<file path="src/rtl/fetch_pkg.sv">
// fetch_pkg: shared types and constants for the instruction-fetch front end.
//   fetch_state_t  request FSM states (idle, presenting request, awaiting response)
//   fetch_entry_t  one buffered instruction word: valid bit, word tag (addr[31:2]), data
//   FETCH_ENTRIES  number of buffer entries
//   word_tag()     word tag of a byte address
package fetch_pkg;

  typedef enum logic [1:0] {
    FS_IDLE = 2'd0,
    FS_REQ  = 2'd1,
    FS_WAIT = 2'd2
  } fetch_state_t;

  typedef struct packed {
    logic        v;
    logic [29:0] tag;
    logic [31:0] data;
  } fetch_entry_t;

  localparam int FETCH_ENTRIES = 2;

  function automatic logic [29:0] word_tag(input logic [31:0] addr);
    return addr[31:2];
  endfunction

endpackage

</file>
<file path="src/rtl/fetch_buffer.sv">
// fetch_buffer: 2-entry tagged instruction store.
//   clk, rst       clock / synchronous active-high reset (clears valid bits and pointer)
//   i_pc_tag       tag looked up for the current fetch address
//   i_nxt_tag      tag looked up for the sequential successor (prefetch candidate)
//   i_fill         write i_fill_tag / i_fill_data into the victim entry
//   i_flush        invalidate every entry; wins over a same-cycle fill
//   o_pc_hit       current fetch address is buffered
//   o_nxt_hit      successor address is buffered
//   o_pc_data      data of the hitting entry, zero on a miss
module fetch_buffer
  import fetch_pkg::*;
(
  input  logic        clk,
  input  logic        rst,
  input  logic [29:0] i_pc_tag,
  input  logic [29:0] i_nxt_tag,
  input  logic        i_fill,
  input  logic [29:0] i_fill_tag,
  input  logic [31:0] i_fill_data,
  input  logic        i_flush,
  output logic        o_pc_hit,
  output logic        o_nxt_hit,
  output logic [31:0] o_pc_data
);

  fetch_entry_t               r_ent [FETCH_ENTRIES];
  logic                       r_rr;
  logic [FETCH_ENTRIES-1:0]   w_pc_hit_vec;
  logic [FETCH_ENTRIES-1:0]   w_nxt_hit_vec;
  logic                       w_victim;

  always_comb begin
    w_pc_hit_vec  = '0;
    w_nxt_hit_vec = '0;
    o_pc_data     = '0;
    for (int i = 0; i < FETCH_ENTRIES; i++) begin
      w_pc_hit_vec[i]  = r_ent[i].v && (r_ent[i].tag == i_pc_tag);
      w_nxt_hit_vec[i] = r_ent[i].v && (r_ent[i].tag == i_nxt_tag);
      if (w_pc_hit_vec[i]) begin
        o_pc_data = r_ent[i].data;
      end
    end
  end

  assign o_pc_hit  = |w_pc_hit_vec;
  assign o_nxt_hit = |w_nxt_hit_vec;

  // Never evict the word the core is currently executing from; with no
  // hit, alternate between the entries.
  always_comb begin
    if (w_pc_hit_vec[0]) begin
      w_victim = 1'b1;
    end else if (w_pc_hit_vec[1]) begin
      w_victim = 1'b0;
    end else begin
      w_victim = r_rr;
    end
  end

  // Tag and data fields are deliberately left unreset; only valid bits matter.
  always_ff @(posedge clk) begin
    if (rst) begin
      r_ent[0].v <= 1'b0;
      r_ent[1].v <= 1'b0;
      r_rr       <= 1'b0;
    end else if (i_flush) begin
      r_ent[0].v <= 1'b0;
      r_ent[1].v <= 1'b0;
    end else if (i_fill) begin
      r_ent[w_victim] <= '{v: 1'b1, tag: i_fill_tag, data: i_fill_data};
      r_rr            <= ~r_rr;
    end
  end

endmodule

</file>
<file path="src/rtl/fetch_unit.sv">
// fetch_unit: instruction-fetch front end with a 2-entry buffer and pc+4 prefetch.
//   clk, rst        clock / synchronous active-high reset
//   pc              fetch address from the core (bits [1:0] ignored)
//   instruction     buffered word at pc, zero when not buffered
//   valid           instruction holds the word at pc
//   flush           invalidate buffer and discard any in-flight response
//   mem_req_valid   read request to instruction memory (held until accepted)
//   mem_req_addr    word-aligned request address
//   mem_req_ready   memory accepts the request when valid && ready
//   mem_resp_valid  in-order read response, one per accepted request
//   mem_resp_data   read data
module fetch_unit
  import fetch_pkg::*;
#(
  parameter logic [31:0] RESET_PC = 32'h0000_0000
) (
  input  logic        clk,
  input  logic        rst,
  input  logic [31:0] pc,
  output logic [31:0] instruction,
  output logic        valid,
  input  logic        flush,
  output logic        mem_req_valid,
  output logic [31:0] mem_req_addr,
  input  logic        mem_req_ready,
  input  logic        mem_resp_valid,
  input  logic [31:0] mem_resp_data
);

  // RESET_PC is descriptive only (no cold prefetch), but it must be word aligned.
  if (RESET_PC[1:0] != 2'b00) begin : g_bad_reset_pc
    $error("fetch_unit: RESET_PC must be word aligned");
  end

  fetch_state_t r_state;
  fetch_state_t w_state_nxt;
  logic [31:0]  r_req_addr;
  logic         r_drop;
  logic         w_drop_nxt;
  logic         w_latch;
  logic         w_fill;
  logic [29:0]  w_pc_tag;
  logic [29:0]  w_nxt_tag;
  logic         w_pc_hit;
  logic         w_nxt_hit;
  logic [31:0]  w_pc_data;
  logic         w_target_vld;
  logic [31:0]  w_target_addr;
  logic         w_unused;

  // Byte offset of pc never selects anything; the +1 on the word tag wraps
  // modulo 2^32 exactly like pc+4.
  assign w_pc_tag  = word_tag(pc);
  assign w_nxt_tag = w_pc_tag + 30'd1;
  assign w_unused  = ^pc[1:0];

  fetch_buffer u_buf (
    .clk         (clk),
    .rst         (rst),
    .i_pc_tag    (w_pc_tag),
    .i_nxt_tag   (w_nxt_tag),
    .i_fill      (w_fill),
    .i_fill_tag  (word_tag(r_req_addr)),
    .i_fill_data (mem_resp_data),
    .i_flush     (flush),
    .o_pc_hit    (w_pc_hit),
    .o_nxt_hit   (w_nxt_hit),
    .o_pc_data   (w_pc_data)
  );

  // Demand miss first; otherwise prefetch the sequential successor.
  assign w_target_vld  = !w_pc_hit || !w_nxt_hit;
  assign w_target_addr = !w_pc_hit ? {w_pc_tag, 2'b00} : {w_nxt_tag, 2'b00};

  always_comb begin
    w_state_nxt = r_state;
    w_drop_nxt  = r_drop;
    w_latch     = 1'b0;
    w_fill      = 1'b0;
    unique case (r_state)
      FS_IDLE: begin
        // Targets are chosen from contents that a flush is about to clear,
        // so selection waits a cycle.
        if (w_target_vld && !flush) begin
          w_latch     = 1'b1;
          w_state_nxt = FS_REQ;
        end
      end
      FS_REQ: begin
        // A request cannot be retracted; its response is discarded instead.
        if (flush) begin
          w_drop_nxt = 1'b1;
        end
        if (mem_req_ready) begin
          w_state_nxt = FS_WAIT;
        end
      end
      FS_WAIT: begin
        if (mem_resp_valid) begin
          w_fill      = !r_drop && !flush;
          w_drop_nxt  = 1'b0;
          w_state_nxt = FS_IDLE;
        end else if (flush) begin
          w_drop_nxt = 1'b1;
        end
      end
      default: begin
        w_state_nxt = FS_IDLE;
      end
    endcase
  end

  always_ff @(posedge clk) begin
    if (rst) begin
      r_state    <= FS_IDLE;
      r_drop     <= 1'b0;
      r_req_addr <= '0;
    end else begin
      r_state <= w_state_nxt;
      r_drop  <= w_drop_nxt;
      if (w_latch) begin
        r_req_addr <= w_target_addr;
      end
    end
  end

  assign mem_req_valid = (r_state == FS_REQ);
  assign mem_req_addr  = r_req_addr;
  assign valid         = w_pc_hit;
  assign instruction   = w_pc_data;

  a_resp_only_in_wait: assert property (
    @(posedge clk) disable iff (rst) mem_resp_valid |-> (r_state == FS_WAIT)
  );

endmodule

</file>
<file path="config.mk">
export PLATFORM = asap7
export DESIGN_NAME = fetch_unit
export DESIGN_NICKNAME = d
export VERILOG_FILES = /design/src/rtl/fetch_pkg.sv /design/src/rtl/fetch_buffer.sv /design/src/rtl/fetch_unit.sv
export SDC_FILE = /design/constraint.sdc
export NUM_CORES = 1
export LEC_CHECK = 0
export BUFFER_PORTS_ARGS = -buffer_cell BUFx4_ASAP7_75t_R
export CAP_MARGIN = 20
export CORE_MARGIN = 1
export CORE_UTILIZATION = 40
export CORNER = WC
export DETAILED_ROUTE_END_ITERATION = 16
export SETUP_SLACK_MARGIN = 5.0
export SLEW_MARGIN = 10
export SYNTH_ARGS = -nofsm -noshare
export SYNTH_HDL_FRONTEND = slang
export SYNTH_SLANG_ARGS = --single-unit
</file>
<file path="constraint.sdc">
# times in ps, capacitances in fF
create_clock -name clk -period 755 [get_ports clk]
set_input_delay 75.5 -clock clk [delete_from_list [all_inputs] [get_ports clk]]
set_output_delay 75.5 -clock clk [all_outputs]
set_load 1 [all_outputs]
</file>
# Word level (Yosys, flattened, before mapping)
# Memories as Yosys holds them, arrays and structs flattened.
# Index checks and enable logic that the tools add are counted.
dict set report word_totals {
  input_bits 69
  mem_bits_ro 0
  word_cells 67
  memories 1
  ram_bits 126
  register_bits 36
  latch_bits 0
}
# name words word_bits read_ports rd_clocked_by_memory_dff wr line_no
set mem_list {}
lappend mem_list {u_buf.r_ent 2 63 2 0 2 fetch_buffer.sv:26} ;# fetch_entry_t r_ent [FETCH_ENTRIES];
dict set report op_classes {
  n_shift 0
  n_reduce_logical 18
  add_sub_neg 1
  bitwise_logic 4
  div 0
  n_eq_ne 9
  multipliers 0
  muxes 30
  magnitude_cmp 0
}
# operator n
set op_table {}
lappend op_table {{30-bit equality test} 4}
lappend op_table {{32-bit two-way mux} 3}
lappend op_table {{63-bit two-way mux} 1}
lappend op_table {{63-bit OR reduction} 1}
lappend op_table {{30-bit by 1-bit adder with 30-bit output, second input constant} 1}
lappend op_table {{1-bit two-way mux} 20}
lappend op_table {{2-bit two-way mux} 4}
lappend op_table {{1-bit logical AND} 6}
lappend op_table {{2-bit case mux with 3 select lines} 1}
lappend op_table {{1-bit logical NOT} 4}
lappend op_table {{2-bit != test, second input constant} 2}
lappend op_table {{2-bit OR reduction} 2}
lappend op_table {{3-bit AND reduction} 1}
lappend op_table {{2-bit by 1-bit equality test with 1-bit output, second input constant} 1}
lappend op_table {{2-bit equality test, second input constant} 1}
lappend op_table {{2-bit logical NOT} 1}
lappend op_table {{2-bit by 1-bit != test with 1-bit output, second input constant} 1}
lappend op_table {{1-bit NOT} 2}
lappend op_table {{1-bit bitwise OR} 2}
lappend op_table {{1-bit case mux with 2 select lines} 1}
lappend op_table {{2-bit AND reduction} 1}
lappend op_table {{2-bit nonzero test} 1}
lappend op_table {{1-bit logical OR} 1}

# Depth between registers and ports, before layout
# Gate-level depths: netlist (run 1).
dict set report logic_depth {
  ltp_word 10
  depth_mapped 14
}

# Hierarchy
# Synthesis (run 1) repeated with hierarchy kept, for this count alone.
dict set report hier_totals {
  hier_cells 1277
  area_unflattened_um2 164.696
}
# mod instances seq_area_each_um2 cells_per_inst area_each_um2
set modules_own_cells {}
lappend modules_own_cells {fetch_buffer 1 37.033 960 126.102}
lappend modules_own_cells {fetch_unit 1 9.623 317 38.593}

# Worst setup path after synthesis (run 1)
# No wires, ideal clock.
dict set report synth_timing {
  path_kind {input-to-reg}
  startpoint {input port pc[22]}
  endpoint {register r_req_addr[13], in the netlist mem_req_addr[13]}
  path_stages 12
  slack_ps 80.2
  arrival_ps 666.9
  setup_time_ps 7.9
  cell_sequence {BUFx4f -> XNOR2x1 -> OR5x1 -> OR5x1 -> OR4x1 -> NAND2x1 -> BUFx6f -> AND5x1 -> XOR2x2 -> OR3x1 -> OA211x2 -> BUFx6f}
}
dict set report synth_between {
  elab_chain_cells 9
  word_cells_on_any_way 18
}
# item line_no
set synth_lines {}
lappend synth_lines {{from (decl)} fetch_unit.sv:19} ;# input logic [31:0] pc,
lappend synth_lines {{30-bit by 1-bit adder with 30-bit output} fetch_unit.sv:54} ;# assign w_nxt_tag = w_pc_tag + 30'd1;
lappend synth_lines {{30-bit equality test} fetch_buffer.sv:38} ;# w_nxt_hit_vec[i] = r_ent[i].v && (r_ent[i].tag == i_nxt_tag);
lappend synth_lines {{1-bit logical AND} fetch_buffer.sv:38}
lappend synth_lines {{2-bit OR reduction} fetch_buffer.sv:46} ;# assign o_nxt_hit = |w_nxt_hit_vec;
lappend synth_lines {{1-bit logical NOT} fetch_unit.sv:72} ;# assign w_target_vld = !w_pc_hit || !w_nxt_hit;
lappend synth_lines {{1-bit logical OR} fetch_unit.sv:72}
lappend synth_lines {{1-bit logical AND} fetch_unit.sv:84} ;# if (w_target_vld && !flush) begin
lappend synth_lines {{1-bit two-way mux} fetch_unit.sv:84}
lappend synth_lines {{1-bit two-way mux} fetch_unit.sv:80} ;# unique case (r_state)
lappend synth_lines {{to (signal assigned)} fetch_unit.sv:122} ;# r_req_addr <= w_target_addr;
lappend synth_lines {{to (decl)} fetch_unit.sv:37} ;# logic [31:0] r_req_addr;
# Parallel ways exist; a longest one is shown, timed or not.
# A chain may end at the register's enable or synchronous reset.

==> flow_summary.toml, run 1 <==
[grt]
grt_pass1_wl_um = 4920
grt_usage_pct = 9.16
grt_pass1_vias = 8923
overflow = 0
grt_start_max_net_pins = 58

[power_and_ir_drop]
p_leak_nw = 2250
p_int_uw = 433
powerDensity_mw_per_mm2 = 3620
seq_power_share_pct = 42.6
power_uw = 595
switching_power_uw = 160
swShare_pct = 26.9
p_clk_share_pct = 35.3
power_frac_comb_pct = 22.1
ir_worst_vdd_v = 0.00139

[clock_network]
clkTransAtPathRegs_ps = 28
htreeDepth = 4
numCtsBuffers = 17
cts-root-buf = "BUFx4"
clockBufferDepth = 2
clock_latency_ps = 131
cts_tree = "built"
numClockSinks = 160

[setup_path]
cpMostUsedCell = "OR4x1"
cp_max_fo = 6
worst-setup-path-type = "flop to primary output"
rrSetupSlack_ps = 45
arrival_ps = 682
startpoint = "u_buf.r_ent[0][55]"
slowest_delay_ps = 92
crit_buf_inv = 2
cp.required_ps = 680
worstPathCellList = "XNOR2x2 > OR4x1 > OR5x1 > OR4x1 > OR2x6 > BUFx6f > OR3x1 > OAI21x1 > BUFx4f"
endpoint_kind = "primary output"
worstReg2RegEnd = "mem_req_addr[19]"
cp_slowest_cell = "DFFHQNx1"
worst-r2r-cell-count = 10
timing.rr.start = "u_buf.r_ent[1][33]"
endpoint = "instruction[10]"
worst_setup_path_start_kind = "flop"
crit_family = "simple AND/OR/NAND/NOR gates"
crit_cells = 9

[route]
vias = 9830
vias_per_cell = 7.32
ant_nets = 0
dr.first_iter.drc_count = 203
wl_um = 3300
drc = 0
wire_per_inst_um = 2.46
dr.pass1.iters = 4

[die]
core_um2 = 350
fp.dieArea_um2 = 433
fp-row-count = 69
ios = 135
initial_utilization_pct = 40.5
die_y_um = 20.8
dieWidth_um = 20.8

[timing]
fmax_mhz = 1320
hold_violations = 0
holdWs_ps = 6.78
period_share_pct = 100
setup_violations = 5
worst_slack_ps = -2.25
timing.slew.headroom_pct = 33.1
timing.final.crit_period_ps = 757
worst_pin_slew_ps = 214
fin_worst_skew_ps = 9.23
rsz0062_at_grt = "yes"
drv_slew = 0

[synth]
synth.area.top_cells = "DFFHQNx1 (33%), XNOR2x2 (10%), AO21x1 (4.9%)"
synth_flop_cell = "DFFHQNx1"
yosysUniqueCellTypes = 41
synth_top_area_share_pct = 32.9
async_reset_ff_share_pct = 0
ys_ff_latch = 160
ys_top_cells_by_count = "DFFHQNx1 (160), XNOR2x2 (90), AO21x1 (79), NOR2x1 (79), OR3x1 (70)"
syn_inst = 1060
synth_area_um2 = 142
yosysWarnings = 1
yosysSeqAreaShare_pct = 32.9
avgSynthCellArea_um2 = 0.134
synth_most_common_cell = "DFFHQNx1"
yosys.area.top_type = "DFFHQNx1"

[cells_and_area]
final_area_um2 = 164
finalNonFillerCells = 1342
nets = 1260
area_growth_pct = 16.0
diodes = 0
utilization_pct = 46.9
drive_above_1_share_pct = 41.5

[place]
dp_hpwl_um = 2410
port_buffers = 130
dp_cells = 1257
gp_congestion = 0.605
place_area_um2 = 151

[status]
violations = "setup timing"
outcome = "finished with violations"

[run]
maxCapViolCount = 0

[worst_hold_path]
hp-class = "primary input to flop"
worst min-delay path by stage:
stage,startpoint,endpoint,slack [ps],depth (start not counted)
floorplan,u_buf.r_ent[1][60],u_buf.r_ent[1][60],79,1
global placement,u_buf.r_ent[1][60],u_buf.r_ent[1][60],82,1
detailed placement,u_buf.r_ent[1][60],u_buf.r_ent[1][60],81,1
CTS,rst,r_drop,3,3
global route,rst,r_drop,0.7,3
finish,rst,r_drop,7,3
layer usage:
metal | global-route usage (%) | routed length [um] | vias up
M7 | 0 | 0 | -
M6 | 0 | 0 | 0
M5 | 2.43 | 105 | 0
M4 | 2.61 | 259 | 87
M3 | 17.8 | 1550 | 527
M2 | 21.8 | 1380 | 5419
M1 | - | - | 3797
stage by stage:
stage          setup slack, ps  TNS (ps)
4_1_cts                  -6.17     -65.0
3_5_place_dp              43.6         0
5_1_grt                  -25.4      -698
2_1_floorplan             80.2         0
3_3_place_gp              44.8         0
6_report                 -2.25     -7.42
flip-flops by register name, summed over array words and instances, names as in the netlist:
register and cells:
u_buf.r_ent 126, mem_req_addr 30, r_state 2, r_drop 1, u_buf.r_rr 1
layout by cell type, fill, tap and decap left out, types with 28 or more instances in the layout:
cell	Yosys	layout
OA211x2	33	33
OR3x1	70	70
NOR2x1	79	79
NAND2x1	63	63
AND3x1	28	28
AND2x2	43	43
OAI21x1	39	39
AOI21x1	33	33
AO21x1	79	79
BUFx4f	8	32
BUFx4	0	99
DFFHQNx1	160	160
BUFx2	45	67
OA21x2	40	40
XNOR2x2	90	90
AND4x1	30	30
INVx1	50	50
power groups by stage:
stage               Combinational (mW)  Sequential (mW)  Clock, mW
CTS                              0.130            0.254      0.213
global route                     0.136            0.255      0.220
detailed placement               0.123            0.261          0
finish                           0.131            0.253      0.210
global placement                 0.123            0.261          0
floorplan                        0.105            0.259          0
cells by family after synthesis:
family / after synthesis / synth area share [%]
buffers and inverters: 157 / 9.42
DFF: 160 / 32.9
other: 1 / 0.0309
and+or+nand+nor: 372 / 24.4
xor gates and xnor gates: 134 / 15.4
AOI/OAI and AO/OA: 236 / 17.8
repair_timing:
item	4_1_cts	5_1_grt
pin swaps	9	29
setup buffers	11	4
gates resized for setup	45	6
endpoints found under the setup margin	32	33
hold buffers	36	0
hold endpoints to repair	68	0
cloned	0	2
area by class of cell:
type	count	area, um^2
fillers	1770	186
multi-input cells	742	81.7
flip-flops and latches	160	46.7
repair buffers	218	21.7
clock buffers	21	4.88
well taps	138	4.02
clock inverters	11	3.00
inverters	50	2.19
tie cells	2	0.0875
worst register-to-register path: cells and delay by family (launching register included):
| family | cells | stage delay (ps) |
|---|---|---|
| compound gates | 1 | 53 |
| xor+xnor | 2 | 114 |
| buf+inv | 1 | 56 |
| flops | 1 | 106 |
| simple gates | 6 | 370 |
Note: power is estimated with default switching activity, not from simulation.
==> run 2: changes to the inputs <==
- GPL_TIMING_DRIVEN: default -> 0
- SYNTH_HIERARCHICAL: default -> 1
- SYNTH_MINIMUM_KEEP_SIZE: default -> 0
==> run 2 against run 1 <==
  * The run still ends with setup timing unresolved
  * Die area rose by 15%
  * Clock skew fell by 0.74 ps
  * Worst hold slack improved by 8.3 ps
  * Sequential cell count did not move
  * Global-route usage rose by 3.3 points
  * Routed wire length rose by 61%
  * Cell count rose by 25%
  * Design area rose by 21%
  * Fmax fell by 1.5%
  * Sequential share of layout area fell by 5.0 points
  * First-iteration DRC count rose by 22%
  * Critical path type is now primary input to flop
  * Largest cell class unchanged
  * Largest power group unchanged
==> flow_summary.toml, run 2 <==
[synth]
ys_top_cells_by_count = "INVx1 (180), DFFHQNx1 (160), AND4x1 (103)"
ys_ff_latch = 160
yosysUniqueCellTypes = 44
synth_area_um2 = 165
yosysWarnings = 33
yosys.area.top_type = "DFFHQNx1"
synth_top_area_share_pct = 28.3
yosysSeqAreaShare_pct = 28.3
syn_inst = 1277
async_reset_ff_share_pct = 0
avgSynthCellArea_um2 = 0.129
synth_flop_cell = "DFFHQNx1"
synth.area.top_cells = "DFFHQNx1 (28%), AO211x2 (8.8%), AND4x1 (6.4%)"
synth_most_common_cell = "INVx1"

[cells_and_area]
nets = 1586
final_cell_mix = "INVx1 (178), DFFHQNx1 (160), BUFx2 (143), BUFx4 (114)"
largest_reg_flops = 126
area_growth_pct = 21.1
drive_above_1_share_pct = 49.4
final_area_um2 = 199
diodes = 0
final_common_cell = "INVx1"
largest-register = "u_buf/r_ent"

[grt]
grt_pass1_vias = 12000
grt_usage_pct = 12.5
grt_start_max_net_pins = 17
overflow = 0
grt_pass1_wl_um = 7480

[route]
ant_nets = 0
vias_per_cell = 8.29
vias = 13900
wire_per_inst_um = 3.16
wl_um = 5300
dr.pass1.iters = 4
dr.first_iter.drc_count = 247
drc = 0

[status]
outcome = "finished with violations"
violations = "setup timing"

[timing]
worst_slack_ps = -14.0
worst_pin_slew_ps = 136
timing.slew.headroom_pct = 57.5
setup_violations = 7
hold_violations = 0
fin_worst_skew_ps = 8.49
rsz0062_at_grt = "yes"
timing.final.crit_period_ps = 769
fmax_mhz = 1300
drv_slew = 0
period_share_pct = 102

[die]
fp-row-count = 74
fp.dieArea_um2 = 497
core_um2 = 405
ios = 135
die_y_um = 22.3
dieWidth_um = 22.3
initial_utilization_pct = 40.7

[setup_path]
cp_max_fo = 5
rrSetupSlack_ps = 7
endpoint_kind = "flop"
arrival_ps = 871
startpoint = "pc[2]"
worst-setup-path-type = "primary input to flop"
worst_setup_path_start_kind = "primary input"
cp.required_ps = 857
timing.rr.start = "u_buf/r_ent[0][46]"

[place]
gp_congestion = 0.664
place_area_um2 = 183
dp_hpwl_um = 3820
dp_slack_ps = -257
port_buffers = 130

[power_and_ir_drop]
power_uw = 509
switching_power_uw = 128
p_leak_nw = 2830
p_int_uw = 378
power_frac_comb_pct = 18.6
seq_power_share_pct = 42.8
powerDensity_mw_per_mm2 = 2550
swShare_pct = 25.2
ir_worst_vdd_v = 0.00113
p_clk_share_pct = 38.6

[clock_network]
cts_tree = "built"
clkTransAtPathRegs_ps = 24
numCtsBuffers = 17
clock_latency_ps = 133
clockBufferDepth = 2
htreeDepth = 4
cts-root-buf = "BUFx4"
numClockSinks = 160

[run]
maxCapViolCount = 0

[worst_hold_path]
hold_path.startpoint = "mem_req_ready"
hp-class = "primary input to flop"
run 2: critical path, cell delays in order:
cell	delay [ps]
BUFx12f	19
AND4x2	60
AND5x2	70
BUFx12f	33
AND5x2	59
XOR2x2	48
AO21x1	33
OR4x1	57
OR5x1	61
OR4x1	54
OR5x1	66
OAI21x1	24
NAND2x1	24
AND4x2	39
BUFx6f	33
BUFx12f	30
OAI21x1	12
AO21x1	26
OA211x2	39
run 2: power by group through the flow:
stage | logic, mW | clock network [mW] | registers (mW)
floorplan | 0.0558 | 0 | 0.223
global placement | 0.0846 | 0 | 0.225
detailed placement | 0.0845 | 0 | 0.225
CTS | 0.0908 | 0.198 | 0.218
global route | 0.0976 | 0.205 | 0.218
finish | 0.0947 | 0.197 | 0.218
run 2: cells by family after synthesis:
kind of cell	after synthesis	share of synthesized area, %
flip-flops	160	28.3
AO/OA/AOI/OAI	369	29.9
buffers and inverters	292	10.4
AND/OR/NAND/NOR	343	20.4
other	1	0.0266
XOR/XNOR	112	10.9
run 2: worst paths after layout:
path / cells past startpoint / to
worst max-delay path: 19 / mem_req_addr[7]
worst max register to register: 12 / mem_req_addr[30]
worst min register to register: 1 / r_drop
worst min-delay path: 4 / r_state[0]
run 2: metal layers:
metal  wire [um]  GRT usage (%)  vias up
M5           157           3.15        4
M6             1         0.0498        2
M1             -              -     5023
M2          2030           28.4     7674
M7             8              0        -
M3          2560           25.1     1058
M4           539           3.84      146
run 2: metrics by stage:
step,cells,hold slack [ps],TNS [ps],util [%]
finish,1677,15.0,-49.7,49.3
global route,1677,4.57,-19.4,49.3
CTS,1650,0.503,-702,48.4
detailed placement,1556,90.2,-7090,45.3
global placement,1556,89.2,-7077,45.3
floorplan,1278,66.8,-2990,-
run 2: what timing repair did:
item | in CTS | in global routing
hold buffers | 40 | 4
cloned | 4 | 3
endpoints found under the setup margin | 64 | 63
setup buffers | 31 | 23
pin swaps | 31 | 29
hold endpoints to repair | 39 | 4
gates resized for setup | 61 | 63
run 2: final cells by class:
cell class / count / area [um^2]
clock buffers: 27 / 5.35
tie cells: 2 / 0.0875
well taps: 148 / 4.32
fillers: 2148 / 205
inverters: 180 / 7.90
repair buffers: 235 / 22.8
multi-input cells: 824 / 102
clock inverters: 4 / 0.365
plain buffers: 97 / 10.1
flip-flops and latches: 160 / 46.7
==> run 3: changes to the inputs <==
- CORE_UTILIZATION: 40 -> 54
- PLACE_DENSITY: default -> 0.79
- RECOVER_POWER: default -> 25
- clock period: 755 -> 698 ps (I/O delays scaled with it)
==> run 3 against run 2 <==
  * The run still ends with setup timing unresolved
  * Cell count is 0.48% higher
  * Setup slack worse by 42 ps
  * Utilization up 18 points
  * Routed wire length decreased by 7.8%
  * Combinational power increased by 9.8%
  * Global-route usage up 2.6 points
  * Count of clock-buffer cells in the layout shrank 2
  * Critical path depth fell by 1
  * Worst hold slack worse by 3.2 ps
  * Critical endpoint is now mem_req_addr[28]
  * Sequential power is 8% higher
  * Sequential cell count stayed put
  * Clock skew up 1.5 ps
==> flow_summary.toml, run 3 (synthesized netlist as in run 2, its figures left out) <==
[worst_hold_path]
hp-class = "primary input to flop"
hold_depth = 4

[route]
wl_m3_um = 2390
vias = 14200
vias_per_cell = 8.41
ant_nets = 0
drc = 0
wire_per_inst_um = 2.90
dr.first_iter.drc_count = 385
drt-m2-wl_um = 1600
dr_wl_m4_um = 675
dr.pass1.iters = 4
wl_um = 4890

[cells_and_area]
drive_above_1_share_pct = 50.4
final_cell_mix = "INVx1 (179), DFFHQNx1 (159), BUFx2 (156), AND4x1 (98), AND3x1 (98)"
area_growth_pct = 23.4
largest_reg_flops = 126
final_common_cell = "INVx1"
utilization_pct = 67.6
largest-register = "u_buf/r_ent"
nets = 1614
final_area_um2 = 203
diodes = 0
fillCellCount = 1455

[status]
violations = "setup timing"
outcome = "finished with violations"

[timing]
timing.slew.headroom_pct = 38.2
rsz0062_at_grt = "yes"
worst_slack_ps = -56.2
worst_pin_slew_ps = 198
timing.final.crit_period_ps = 754
setup_violations = 75
fmax_mhz = 1330
drv_slew = 0
fin_worst_skew_ps = 10.0
period_share_pct = 108
hold_violations = 0
tns_ps = -1973

[grt]
grt_pass1_wl_um = 7100
grt_pass1_vias = 12700
grt_start_max_net_pins = 17
overflow = 0
grt_usage_pct = 15.1

[clock_network]
numClockSinks = 160
cts_tree = "built"
clockBufferDepth = 2
clkTransAtPathRegs_ps = 25
htreeDepth = 4
clock_latency_ps = 130
numCtsBuffers = 17
cts-root-buf = "BUFx4"

[place]
port_buffers = 130
place_area_um2 = 183
dp_hpwl_um = 3520
gp_congestion = 0.695
dp_slack_ps = -299

[die]
ios = 135
dieWidth_um = 19.5
fp-row-count = 64
fp.dieArea_um2 = 379
die_y_um = 19.5
core_um2 = 300
initial_utilization_pct = 54.8

[power_and_ir_drop]
p_leak_nw = 2920
ir_worst_vdd_v = 0.00155
power_uw = 560
powerDensity_mw_per_mm2 = 2750

[setup_path]
cp.required_ps = 793
worst_setup_path_start_kind = "primary input"
worst-setup-path-type = "primary input to flop"
worst-r2r-cell-count = 12
arrival_ps = 850
endpoint_kind = "flop"
cp_max_fo = 9

[run]
maxCapViolCount = 0
[run 3: per-stage QoR]
step / hold slack [ps] / cells
3_3_place_gp: 89.3 / 1536
6_report: 11.9 / 1685
3_5_place_dp: 88.6 / 1536
5_1_grt: 3.54 / 1685
2_1_floorplan: 61.1 / 1278
4_1_cts: 0.269 / 1656
[run 3: final timing paths]
path,startpoint,end,slack (ps)
worst min register to register,r_drop,r_drop,91
worst min-delay path,mem_req_ready,r_state[0],12
worst max register to register,u_buf/r_ent[1][59],mem_req_addr[30],-32
worst max-delay path,pc[18],mem_req_addr[28],-56
[run 3: layer usage]
| metal | vias up | track usage [%] | part of all wire (%) |
|---|---|---|---|
| M7 | - | 0 | 0 |
| M6 | 0 | 0 | 0 |
| M1 | 5078 | - | - |
| M4 | 189 | 4.79 | 14 |
| M3 | 1306 | 31.2 | 49 |
| M5 | 0 | 4.72 | 4.5 |
| M2 | 7592 | 32.6 | 33 |
[run 3: worst max-delay path: stages]
cell     delay [ps]
BUFx4            43
BUFx6f           32
BUFx2            46
AND4x2           80
AND4x1           57
XOR2x2           42
INVx2            14
AO22x1           40
OR5x1            71
OR4x1            59
OR5x1            72
OAI21x1          32
NAND2x1          22
AND4x2           42
BUFx6f           37
BUFx12f          32
BUFx12f          30
AOI21x1          17
[run 3: layout make-up]
class	instances	area (um^2)	share of cell area, %
Tap cell	128	3.73	1.84
Buffer	100	10.2	5.04
Tie cell	2	0.0875	0.0430
Inverter	180	7.89	3.88
Sequential cell	160	46.7	23.0
Timing Repair Buffer	260	25.9	12.7
Multi-Input combinational cell	824	102	50.4
Clock buffer	25	5.39	2.65
Clock inverter	6	1.02	0.502
[run 3: what timing repair did]
item                                    in CTS  in global routing
resized for setup                          138                 33
hold buffers                                40                  4
cloned                                       6                  0
pin swaps                                   64                 41
setup buffers                               52                 28
endpoints found under the setup margin      64                 64
hold endpoints to repair                    38                  5
[run 3: power by group]
part	internal (mW)	total [mW]	switching, mW	leakage [nW]
Clock	0.131	0.220	0.0887	123
Sequential	0.229	0.235	0.00613	415
Combinational	0.0551	0.104	0.0462	2380
